===== config.mk =====
export PLATFORM = ihp-sg13g2
export DESIGN_NAME = mdu_ctrl_flat
export DESIGN_NICKNAME = d
export VERILOG_FILES = /design/src/rtl/mdu_pkg.sv /design/src/rtl/mdu_ctrl_if.sv /design/src/rtl/mdu_divider.sv /design/src/rtl/mdu_ctrl.sv /design/src/flat_wrapper.sv
export SDC_FILE = /design/constraint.sdc
export NUM_CORES = 2
export LEC_CHECK = 0
export ABC_CLOCK_PERIOD_IN_PS = 8950
export BUFFER_PORTS_ARGS = -buffer_cell sg13g2_buf_2
export CORE_MARGIN = 20
export CORE_UTILIZATION = 40
export CTS_CLUSTER_DIAMETER = 80
export DETAILED_ROUTE_END_ITERATION = 8
export GPL_TIMING_DRIVEN = 0
export PLACE_DENSITY = 0.54
export SLEW_MARGIN = 30
export SYNTH_ARGS = -nofsm -noshare
export SYNTH_HDL_FRONTEND = slang
export SYNTH_SLANG_ARGS = --single-unit

===== constraint.sdc =====
create_clock -name clk -period 8.95 [get_ports clk]
set_clock_uncertainty 0.15 [all_clocks]
set_input_delay 1.79 -clock clk [delete_from_list [all_inputs] [get_ports clk]]
set_output_delay 1.79 -clock clk [all_outputs]
set_load 0.02 [all_outputs]

===== src/rtl/mdu_pkg.sv =====
// Shared types, constants and arithmetic helpers for the multiply/divide unit.
package mdu_pkg;

    typedef enum logic [2:0] {
        MDU_NONE  = 3'd0,
        MDU_MULT  = 3'd1,
        MDU_MULTU = 3'd2,
        MDU_DIV   = 3'd3,
        MDU_DIVU  = 3'd4,
        MDU_MTHI  = 3'd5,
        MDU_MTLO  = 3'd6
    } mdu_op_t;

    typedef enum logic [2:0] {
        StIdle,
        StMul,
        StDivSetup,
        StDivIter,
        StDivFix,
        StDone
    } mdu_state_t;

    localparam int unsigned MUL_LAT_DEFAULT = 2;
    localparam int unsigned DIV_ITERS       = 32;

    // Low 64 bits of the product of the extended operands equal the signed or unsigned product.
    function automatic logic [63:0] mul64(input logic [31:0] a, input logic [31:0] b,
                                          input logic sgn);
        logic [63:0] ax;
        logic [63:0] bx;
        ax = {{32{sgn & a[31]}}, a};
        bx = {{32{sgn & b[31]}}, b};
        return ax * bx;
    endfunction

    // One restoring-division step: returns {remainder, quotient} after shifting in quo[31].
    function automatic logic [63:0] div_step(input logic [31:0] rem, input logic [31:0] quo,
                                             input logic [31:0] dvs);
        logic [32:0] shifted;
        logic [33:0] diff;
        shifted = {rem, quo[31]};
        diff    = {1'b0, shifted} - {2'b00, dvs};
        if (diff[33]) begin
            return {shifted[31:0], quo[30:0], 1'b0};
        end
        return {diff[31:0], quo[30:0], 1'b1};
    endfunction

endpackage


===== src/rtl/mdu_ctrl_if.sv =====
// Execute-stage <-> MDU request/status bundle.
interface mdu_ctrl_if;
    logic                  req_valid;
    mdu_pkg::mdu_op_t      req_op;
    logic [31:0]           src_a;
    logic [31:0]           src_b;
    logic                  flush;
    logic                  mul_div_stall;
    logic                  busy;
    logic [31:0]           hi_data;
    logic [31:0]           lo_data;

    modport master (
        output req_valid, req_op, src_a, src_b, flush,
        input  mul_div_stall, busy, hi_data, lo_data
    );

    modport slave (
        input  req_valid, req_op, src_a, src_b, flush,
        output mul_div_stall, busy, hi_data, lo_data
    );
endinterface


===== src/rtl/mdu_divider.sv =====
// Iterative restoring divider datapath: captures operands on start, takes magnitudes and the
// first quotient bit in the setup cycle, then one quotient bit per step. Sign fix-up is applied
// combinationally on the outputs so the controller can commit them in its fix cycle.
module mdu_divider
    import mdu_pkg::*;
(
    input  logic        clk,
    input  logic        reset,
    input  logic        start_i,
    input  logic        signed_i,
    input  logic [31:0] a_i,
    input  logic [31:0] b_i,
    input  logic        setup_i,
    input  logic        step_i,
    input  logic        abort_i,
    output logic        last_o,
    output logic        done_o,
    output logic [31:0] quo_o,
    output logic [31:0] rem_o
);

    logic [31:0] a_raw_q, b_raw_q;
    logic        sgn_q;
    logic [31:0] rem_q, quo_q, dvs_q;
    logic        q_neg_q, r_neg_q;
    logic [5:0]  cnt_q;
    logic        done_q;

    logic [31:0] a_abs, b_abs;
    logic [63:0] first_step, next_step;

    // Magnitudes only for signed divides; the setup cycle also performs the first iteration.
    always_comb begin
        a_abs      = (sgn_q && a_raw_q[31]) ? -a_raw_q : a_raw_q;
        b_abs      = (sgn_q && b_raw_q[31]) ? -b_raw_q : b_raw_q;
        first_step = div_step(32'd0, a_abs, b_abs);
        next_step  = div_step(rem_q, quo_q, dvs_q);
    end

    assign last_o = step_i && (cnt_q == 6'(DIV_ITERS - 1));
    assign done_o = done_q;
    assign quo_o  = q_neg_q ? -quo_q : quo_q;
    assign rem_o  = r_neg_q ? -rem_q : rem_q;

    // Operand capture, setup and per-cycle iteration.
    always_ff @(posedge clk) begin
        if (reset) begin
            a_raw_q <= '0;
            b_raw_q <= '0;
            sgn_q   <= 1'b0;
            rem_q   <= '0;
            quo_q   <= '0;
            dvs_q   <= '0;
            q_neg_q <= 1'b0;
            r_neg_q <= 1'b0;
            cnt_q   <= '0;
            done_q  <= 1'b0;
        end else if (abort_i) begin
            cnt_q  <= '0;
            done_q <= 1'b0;
        end else if (start_i) begin
            a_raw_q <= a_i;
            b_raw_q <= b_i;
            sgn_q   <= signed_i;
            cnt_q   <= '0;
            done_q  <= 1'b0;
        end else if (setup_i) begin
            dvs_q          <= b_abs;
            q_neg_q        <= sgn_q & (a_raw_q[31] ^ b_raw_q[31]);
            r_neg_q        <= sgn_q & a_raw_q[31];
            {rem_q, quo_q} <= first_step;
            cnt_q          <= 6'd1;
        end else if (step_i) begin
            {rem_q, quo_q} <= next_step;
            cnt_q          <= cnt_q + 6'd1;
            if (last_o) begin
                done_q <= 1'b1;
            end
        end
    end

endmodule


===== src/rtl/mdu_ctrl.sv =====
// MDU sequencing controller: owns HI/LO, runs the multiply pipeline and the iterative divider,
// and stalls the front of the pipeline until the result is committed.
module mdu_ctrl
    import mdu_pkg::*;
#(
    parameter int unsigned MUL_LAT = MUL_LAT_DEFAULT
) (
    input  logic       clk,
    input  logic       reset,
    mdu_ctrl_if.slave  mdu_io
);

    mdu_state_t  state_q;
    logic [31:0] hi_q, lo_q;
    logic [31:0] mul_a_q, mul_b_q;
    logic        mul_sgn_q;
    logic [2:0]  cnt_q;

    logic        req_mul, req_div, accept, stall;
    logic [63:0] prod_req, prod_held;
    logic        div_last, div_done;
    logic [31:0] div_quo, div_rem;

    // Request decode; the held-operand product is a multicycle path closed by MUL_LAT.
    always_comb begin
        req_mul   = (mdu_io.req_op == MDU_MULT) || (mdu_io.req_op == MDU_MULTU);
        req_div   = (mdu_io.req_op == MDU_DIV) || (mdu_io.req_op == MDU_DIVU);
        accept    = (state_q == StIdle) && mdu_io.req_valid && !mdu_io.flush;
        prod_req  = mul64(mdu_io.src_a, mdu_io.src_b, mdu_io.req_op == MDU_MULT);
        prod_held = mul64(mul_a_q, mul_b_q, mul_sgn_q);
    end

    mdu_divider u_divider (
        .clk      (clk),
        .reset    (reset),
        .start_i  (accept && req_div),
        .signed_i (mdu_io.req_op == MDU_DIV),
        .a_i      (mdu_io.src_a),
        .b_i      (mdu_io.src_b),
        .setup_i  ((state_q == StDivSetup) && !mdu_io.flush),
        .step_i   ((state_q == StDivIter) && !mdu_io.flush),
        .abort_i  (mdu_io.flush),
        .last_o   (div_last),
        .done_o   (div_done),
        .quo_o    (div_quo),
        .rem_o    (div_rem)
    );

    // Controller FSM and architectural HI/LO; flush drops any in-flight result.
    always_ff @(posedge clk) begin
        if (reset) begin
            state_q   <= StIdle;
            hi_q      <= '0;
            lo_q      <= '0;
            cnt_q     <= '0;
            mul_a_q   <= '0;
            mul_b_q   <= '0;
            mul_sgn_q <= 1'b0;
        end else if (mdu_io.flush) begin
            state_q <= StIdle;
            cnt_q   <= '0;
        end else begin
            unique case (state_q)
                StIdle: begin
                    if (mdu_io.req_valid) begin
                        case (mdu_io.req_op)
                            MDU_MULT, MDU_MULTU: begin
                                mul_a_q   <= mdu_io.src_a;
                                mul_b_q   <= mdu_io.src_b;
                                mul_sgn_q <= (mdu_io.req_op == MDU_MULT);
                                if (MUL_LAT == 1) begin
                                    {hi_q, lo_q} <= prod_req;
                                    state_q      <= StDone;
                                end else begin
                                    cnt_q   <= 3'd1;
                                    state_q <= StMul;
                                end
                            end
                            MDU_DIV, MDU_DIVU: state_q <= StDivSetup;
                            MDU_MTHI:          hi_q    <= mdu_io.src_a;
                            MDU_MTLO:          lo_q    <= mdu_io.src_a;
                            default:           ;
                        endcase
                    end
                end
                StMul: begin
                    if (cnt_q == 3'(MUL_LAT - 1)) begin
                        {hi_q, lo_q} <= prod_held;
                        cnt_q        <= '0;
                        state_q      <= StDone;
                    end else begin
                        cnt_q <= cnt_q + 3'd1;
                    end
                end
                StDivSetup: state_q <= StDivIter;
                StDivIter: begin
                    if (div_last) begin
                        state_q <= StDivFix;
                    end
                end
                StDivFix: begin
                    if (div_done) begin
                        hi_q <= div_rem;
                        lo_q <= div_quo;
                    end
                    state_q <= StDone;
                end
                // Request still held here is the retiring instruction, so it is not re-issued.
                StDone:  state_q <= StIdle;
                default: state_q <= StIdle;
            endcase
        end
    end

    // Stall is combinational so the accept cycle itself already holds the front end.
    always_comb begin
        stall = 1'b0;
        if (!mdu_io.flush) begin
            unique case (state_q)
                StIdle:                                 stall = mdu_io.req_valid &&
                                                                (req_mul || req_div);
                StMul, StDivSetup, StDivIter, StDivFix: stall = 1'b1;
                default:                                stall = 1'b0;
            endcase
        end
    end

    assign mdu_io.mul_div_stall = stall;
    assign mdu_io.busy          = (state_q != StIdle);
    assign mdu_io.hi_data       = hi_q;
    assign mdu_io.lo_data       = lo_q;

endmodule

===== src/flat_wrapper.sv =====
// flat-port wrapper written by rule: the top's interface ports become plain ports
module mdu_ctrl_flat import mdu_pkg::*;
#(
    parameter int unsigned MUL_LAT = MUL_LAT_DEFAULT
)
  (clk, reset, mdu_io_req_valid, mdu_io_req_op, mdu_io_src_a, mdu_io_src_b, mdu_io_flush, mdu_io_mul_div_stall, mdu_io_busy, mdu_io_hi_data, mdu_io_lo_data);
  mdu_ctrl_if mdu_io_i ();
  input  logic clk;
  input  logic reset;
  input wire logic [$bits(mdu_io_i.req_valid)-1:0] mdu_io_req_valid;
  input wire logic [$bits(mdu_io_i.req_op)-1:0] mdu_io_req_op;
  input wire logic [$bits(mdu_io_i.src_a)-1:0] mdu_io_src_a;
  input wire logic [$bits(mdu_io_i.src_b)-1:0] mdu_io_src_b;
  input wire logic [$bits(mdu_io_i.flush)-1:0] mdu_io_flush;
  output wire logic [$bits(mdu_io_i.mul_div_stall)-1:0] mdu_io_mul_div_stall;
  output wire logic [$bits(mdu_io_i.busy)-1:0] mdu_io_busy;
  output wire logic [$bits(mdu_io_i.hi_data)-1:0] mdu_io_hi_data;
  output wire logic [$bits(mdu_io_i.lo_data)-1:0] mdu_io_lo_data;
  assign mdu_io_i.req_valid = mdu_io_req_valid;
  assign mdu_io_i.req_op = mdu_io_req_op;
  assign mdu_io_i.src_a = mdu_io_src_a;
  assign mdu_io_i.src_b = mdu_io_src_b;
  assign mdu_io_i.flush = mdu_io_flush;
  assign mdu_io_mul_div_stall = mdu_io_i.mul_div_stall;
  assign mdu_io_busy = mdu_io_i.busy;
  assign mdu_io_hi_data = mdu_io_i.hi_data;
  assign mdu_io_lo_data = mdu_io_i.lo_data;
  mdu_ctrl #(.MUL_LAT(MUL_LAT)) u_core (.clk(clk), .reset(reset), .mdu_io(mdu_io_i));
endmodule

==> impl_metrics.csv <==
group,metric,value,unit
outcome,status,"finished, final reports clean",
route,ant_nets,0,
global_route,overflow,0,
power_and_ir_drop,seqPwrFrac,0.484,
worst_setup_path,crit_slowest_cell,"o21ai_1",
clock_network,htreeDepth,3,
floorplan,initial_core_util,0.4031,
yosys,ys_types,40,
yosys,synth_comb_area_leader,"simple AND/OR/NAND/NOR gates",
timing,tns,0,ns
route,drt_iter0_markers,6260,
layout,areaGrowthSynthToFinish,7.725,%
placed_design,dp_slack,-1.407,ns
placed_design,dp_hpwl,387400,µm
timing,drv_fanout,0,
floorplan,fp-row-count,151,
worst_setup_path,r2r_cells,57,
worst_setup_path,cp_max_fo,8,
yosys,ys_ff_latch,305,
route,dr.pass1.iters,5,
yosys,ys_seq_area_frac,0.1130,
timing,max_freq,0.1189,GHz
yosys,synth_compound_area_frac,0.1860,
power_and_ir_drop,switching_power,960.7,µW
timing,finalCriticalPeriod,8.407,ns
global_route,grt_max_degree,9,
placed_design,io_buffers,101,
timing,max_slew_margin,0.6289,
clock_network,numCtsBuffers,48,
yosys,syn_area,132200,µm²
yosys,muxShareOfSynthArea,0.009333,
clock_network,clk_latency,0.28,ns
power_and_ir_drop,clock_power_share,0.327,
power_and_ir_drop,leakagePower,12160,nW
timing,fin_crit_sh,0.9393,
power_and_ir_drop,internal_power,2.957,mW
timing,setup_slack,0.5429,ns
layout,drive_above_1_share,0.06183,
global_route,grt_use_total,0.1454,
placed_design,place_area,139500,µm²
global_route,antenna_found_initial,12,
worst_hold_path,hold_class,"reg2reg",
worst_setup_path,critPathLaunchType,"flop",
route,viasPerCell,6.404,
timing,setup_viol,0,
placed_design,dpl.cell_count,12750,
worst_setup_path,endpoint_kind,"flop",
clock_network,cts_tree,"built",
floorplan,die_y,614.9,µm
power_and_ir_drop,combPwrFrac,0.189,
worst_setup_path,critPathMaxStageDelay,0.28,ns
power_and_ir_drop,power,3.930,mW
worst_setup_path,r2r_setup_slack,0.54,ns
timing,worst_pin_slew,0.9305,ns
yosys,synth_xor_area_frac,0.2705,
route,wl_per_cell,34.61,µm
worst_setup_path,crit_required,8.94,ns
yosys,ys.warnings.count,1,
clock_network,postCtsHoldBufs,0,
floorplan,die_w,614.9,µm
yosys,syn_avg_cell_area,11.23,µm²
layout,utilization,0.4343,
timing,drv_slew,0,
yosys,syn_inst,11780,
floorplan,tap_cells,0,
floorplan,io_pins,137,
global_route,grt_pass1_vias,76490,
floorplan,dieArea,378100,µm²
job,maxCapViolations,0,
layout,post-route-cell-area,142400,µm²
timing,hold_slack,0.1469,ns
worst_setup_path,cp.arrival,8.39,ns
yosys,yosys.area_share.simple,0.2925,
clock_network,cts_num_sinks,305,
global_route,grt_pass1_wl,619200,µm
clock_network,path_clk_slew,0.03,ns
timing,hold_viol,0,
power_and_ir_drop,power_density,27.59,nW/µm²
placed_design,place.gp.congestion,0.5526,
route,finalWirelength,444400,µm
clock_network,cts_root_buf,"buf_16",
route,vias,82250,
clock_network,clk_path_buf_depth,3,
layout,fin_cells,12840,
layout,nNetsFinal,12910,
power_and_ir_drop,p_sw_frac,0.2445,
floorplan,core-area,327900,µm²
timing,rsz0062_at_grt,"no",
worst_setup_path,path_class,"reg2reg",
route,drc,0,
worst_hold_path,whs_path_depth,2,
power_and_ir_drop,max-vdd-ir-drop,2.688,mV
==> layout by cell type (no fill, tap or decap), types with 17 or more instances in the layout <==
| master | instances |
|---|---|
| nand2_1 | 2124 |
| xnor2_1 | 1863 |
| buf_1 | 1483 |
| o21ai_1 | 1088 |
| nor2_1 | 873 |
| a21oi_1 | 767 |
| xor2_1 | 601 |
| buf_2 | 354 |
| dfrbpq_1 | 305 |
| tiehi | 305 |
| a22oi_1 | 290 |
| and2_1 | 273 |
| inv_1 | 266 |
| nand2b_1 | 253 |
| or2_1 | 239 |
| a21o_1 | 234 |
| nor3_1 | 233 |
| nand4_1 | 217 |
| nand3_1 | 158 |
| buf_8 | 150 |
| buf_4 | 142 |
| nor2b_1 | 114 |
| a221oi_1 | 95 |
| buf_16 | 86 |
| or3_1 | 69 |
| mux2_1 | 68 |
| and3_1 | 52 |
| nand3b_1 | 28 |
| nand2_2 | 27 |
| and4_1 | 23 |
| a21oi_2 | 18 |
| nor4_1 | 17 |
==> synthesized netlist by cell type (all sizes together) <==
library cell / count / area share
a21o: 236 / 0.023
a21oi: 785 / 0.054
a221oi: 95 / 0.010
a22oi: 290 / 0.024
and2: 273 / 0.019
and3: 53 / 0.0051
and4: 24 / 0.0026
buf: 1453 / 0.12
dfrbpq: 305 / 0.11
inv: 267 / 0.011
mux2: 68 / 0.0093
nand2: 2151 / 0.12
nand2b: 255 / 0.018
nand3: 158 / 0.011
nand3b: 28 / 0.0027
nand4: 217 / 0.018
nor2: 876 / 0.048
nor2b: 114 / 0.0078
nor3: 234 / 0.016
nor4: 22 / 0.0021
o21ai: 1088 / 0.075
or2: 239 / 0.016
or3: 69 / 0.0066
or4: 10 / 0.0011
tiehi: 1 / 0.000055
xnor2: 1863 / 0.20
xor2: 601 / 0.066
==> final timing paths <==
| kind | startpoint | end |
|---|---|---|
| worst max-delay path | u_core.mul_b_q[18]$_SDFFE_PP0P_ | u_core.mdu_io.hi_data[31]$_SDFFE_PP0P_ |
| worst min-delay path | u_core.mdu_io.lo_data[28]$_SDFFE_PP0P_ | u_core.mdu_io.lo_data[28]$_SDFFE_PP0P_ |
| worst max register to register | u_core.mul_b_q[18]$_SDFFE_PP0P_ | u_core.mdu_io.hi_data[31]$_SDFFE_PP0P_ |
| worst min register to register | u_core.mdu_io.lo_data[28]$_SDFFE_PP0P_ | u_core.mdu_io.lo_data[28]$_SDFFE_PP0P_ |
==> flip-flops by register name (all words and copies together), names as in the netlist <==
signal                    count
u_core.mdu_io.hi_data        32
u_core.mdu_io.lo_data        32
u_core.mul_a_q               32
u_core.mul_b_q               32
u_core.u_divider.a_raw_q     32
u_core.u_divider.b_raw_q     32
u_core.u_divider.dvs_q       32
u_core.u_divider.quo_q       32
u_core.u_divider.rem_q       32
u_core.u_divider.cnt_q        6
u_core.cnt_q                  3
u_core.state_q                3
u_core.mul_sgn_q              1
u_core.u_divider.done_o       1
u_core.u_divider.q_neg_q      1
u_core.u_divider.r_neg_q      1
u_core.u_divider.sgn_q        1
==> cell families (layout without fill, tap and decap cells) <==
logic type,after synthesis,count (layout)
flip-flops,305,305
AND/OR/NAND/NOR,4723,4723
other,1,306
multiplexers,68,68
AO/OA/AOI/OAI,2494,2494
buffers and inverters,1720,2483
XOR/XNOR,2464,2464
==> power groups by stage <==
stage,clock [mW],combinational [mW],sequential [mW]
final,1.29,0.741,1.90
after CTS,1.27,0.725,1.90
after detailed placement,0,0.722,1.92
after global routing,1.33,0.796,1.90
after global placement,0,0.670,1.92
after floorplan,0,0.447,1.92
==> critical path, delay by kind of cell, from the launching register on <==
family          cells  cell delay, ns
simple gates        5            0.51
buf+inv            25            3.49
compound gates     21            2.85
xor+xnor            6            1.03
flops               1            0.18
==> per-layer routing <==
metal / vias up / GRT usage / routed length (µm)
Metal5: - / 0.003773 / 4528
Metal4: 254 / 0.02665 / 43690
Metal1: 40110 / - / -
Metal3: 3732 / 0.2351 / 194900
Metal2: 38160 / 0.3261 / 201300
==> timing repair <==
action / 4_1_cts / 5_1_grt
endpoints found under the setup margin: 13 / 7
setup buffers: 13 / 28
pin swaps: 12 / 23
gates resized for setup: 14 / 76
==> cell type report <==
class / count / area (µm²)
diodes: 1 / 5.443
flip-flops and latches: 305 / 14940
plain buffers: 1453 / 15560
repair buffers: 712 / 5643
multi-input cells: 9749 / 100300
inverters: 267 / 1455
fillers: 21430 / 185500
clock inverters: 1 / 7.258
tie cells: 305 / 2214
clock buffers: 50 / 2268
Note: power is estimated with default switching activity, not from simulation.
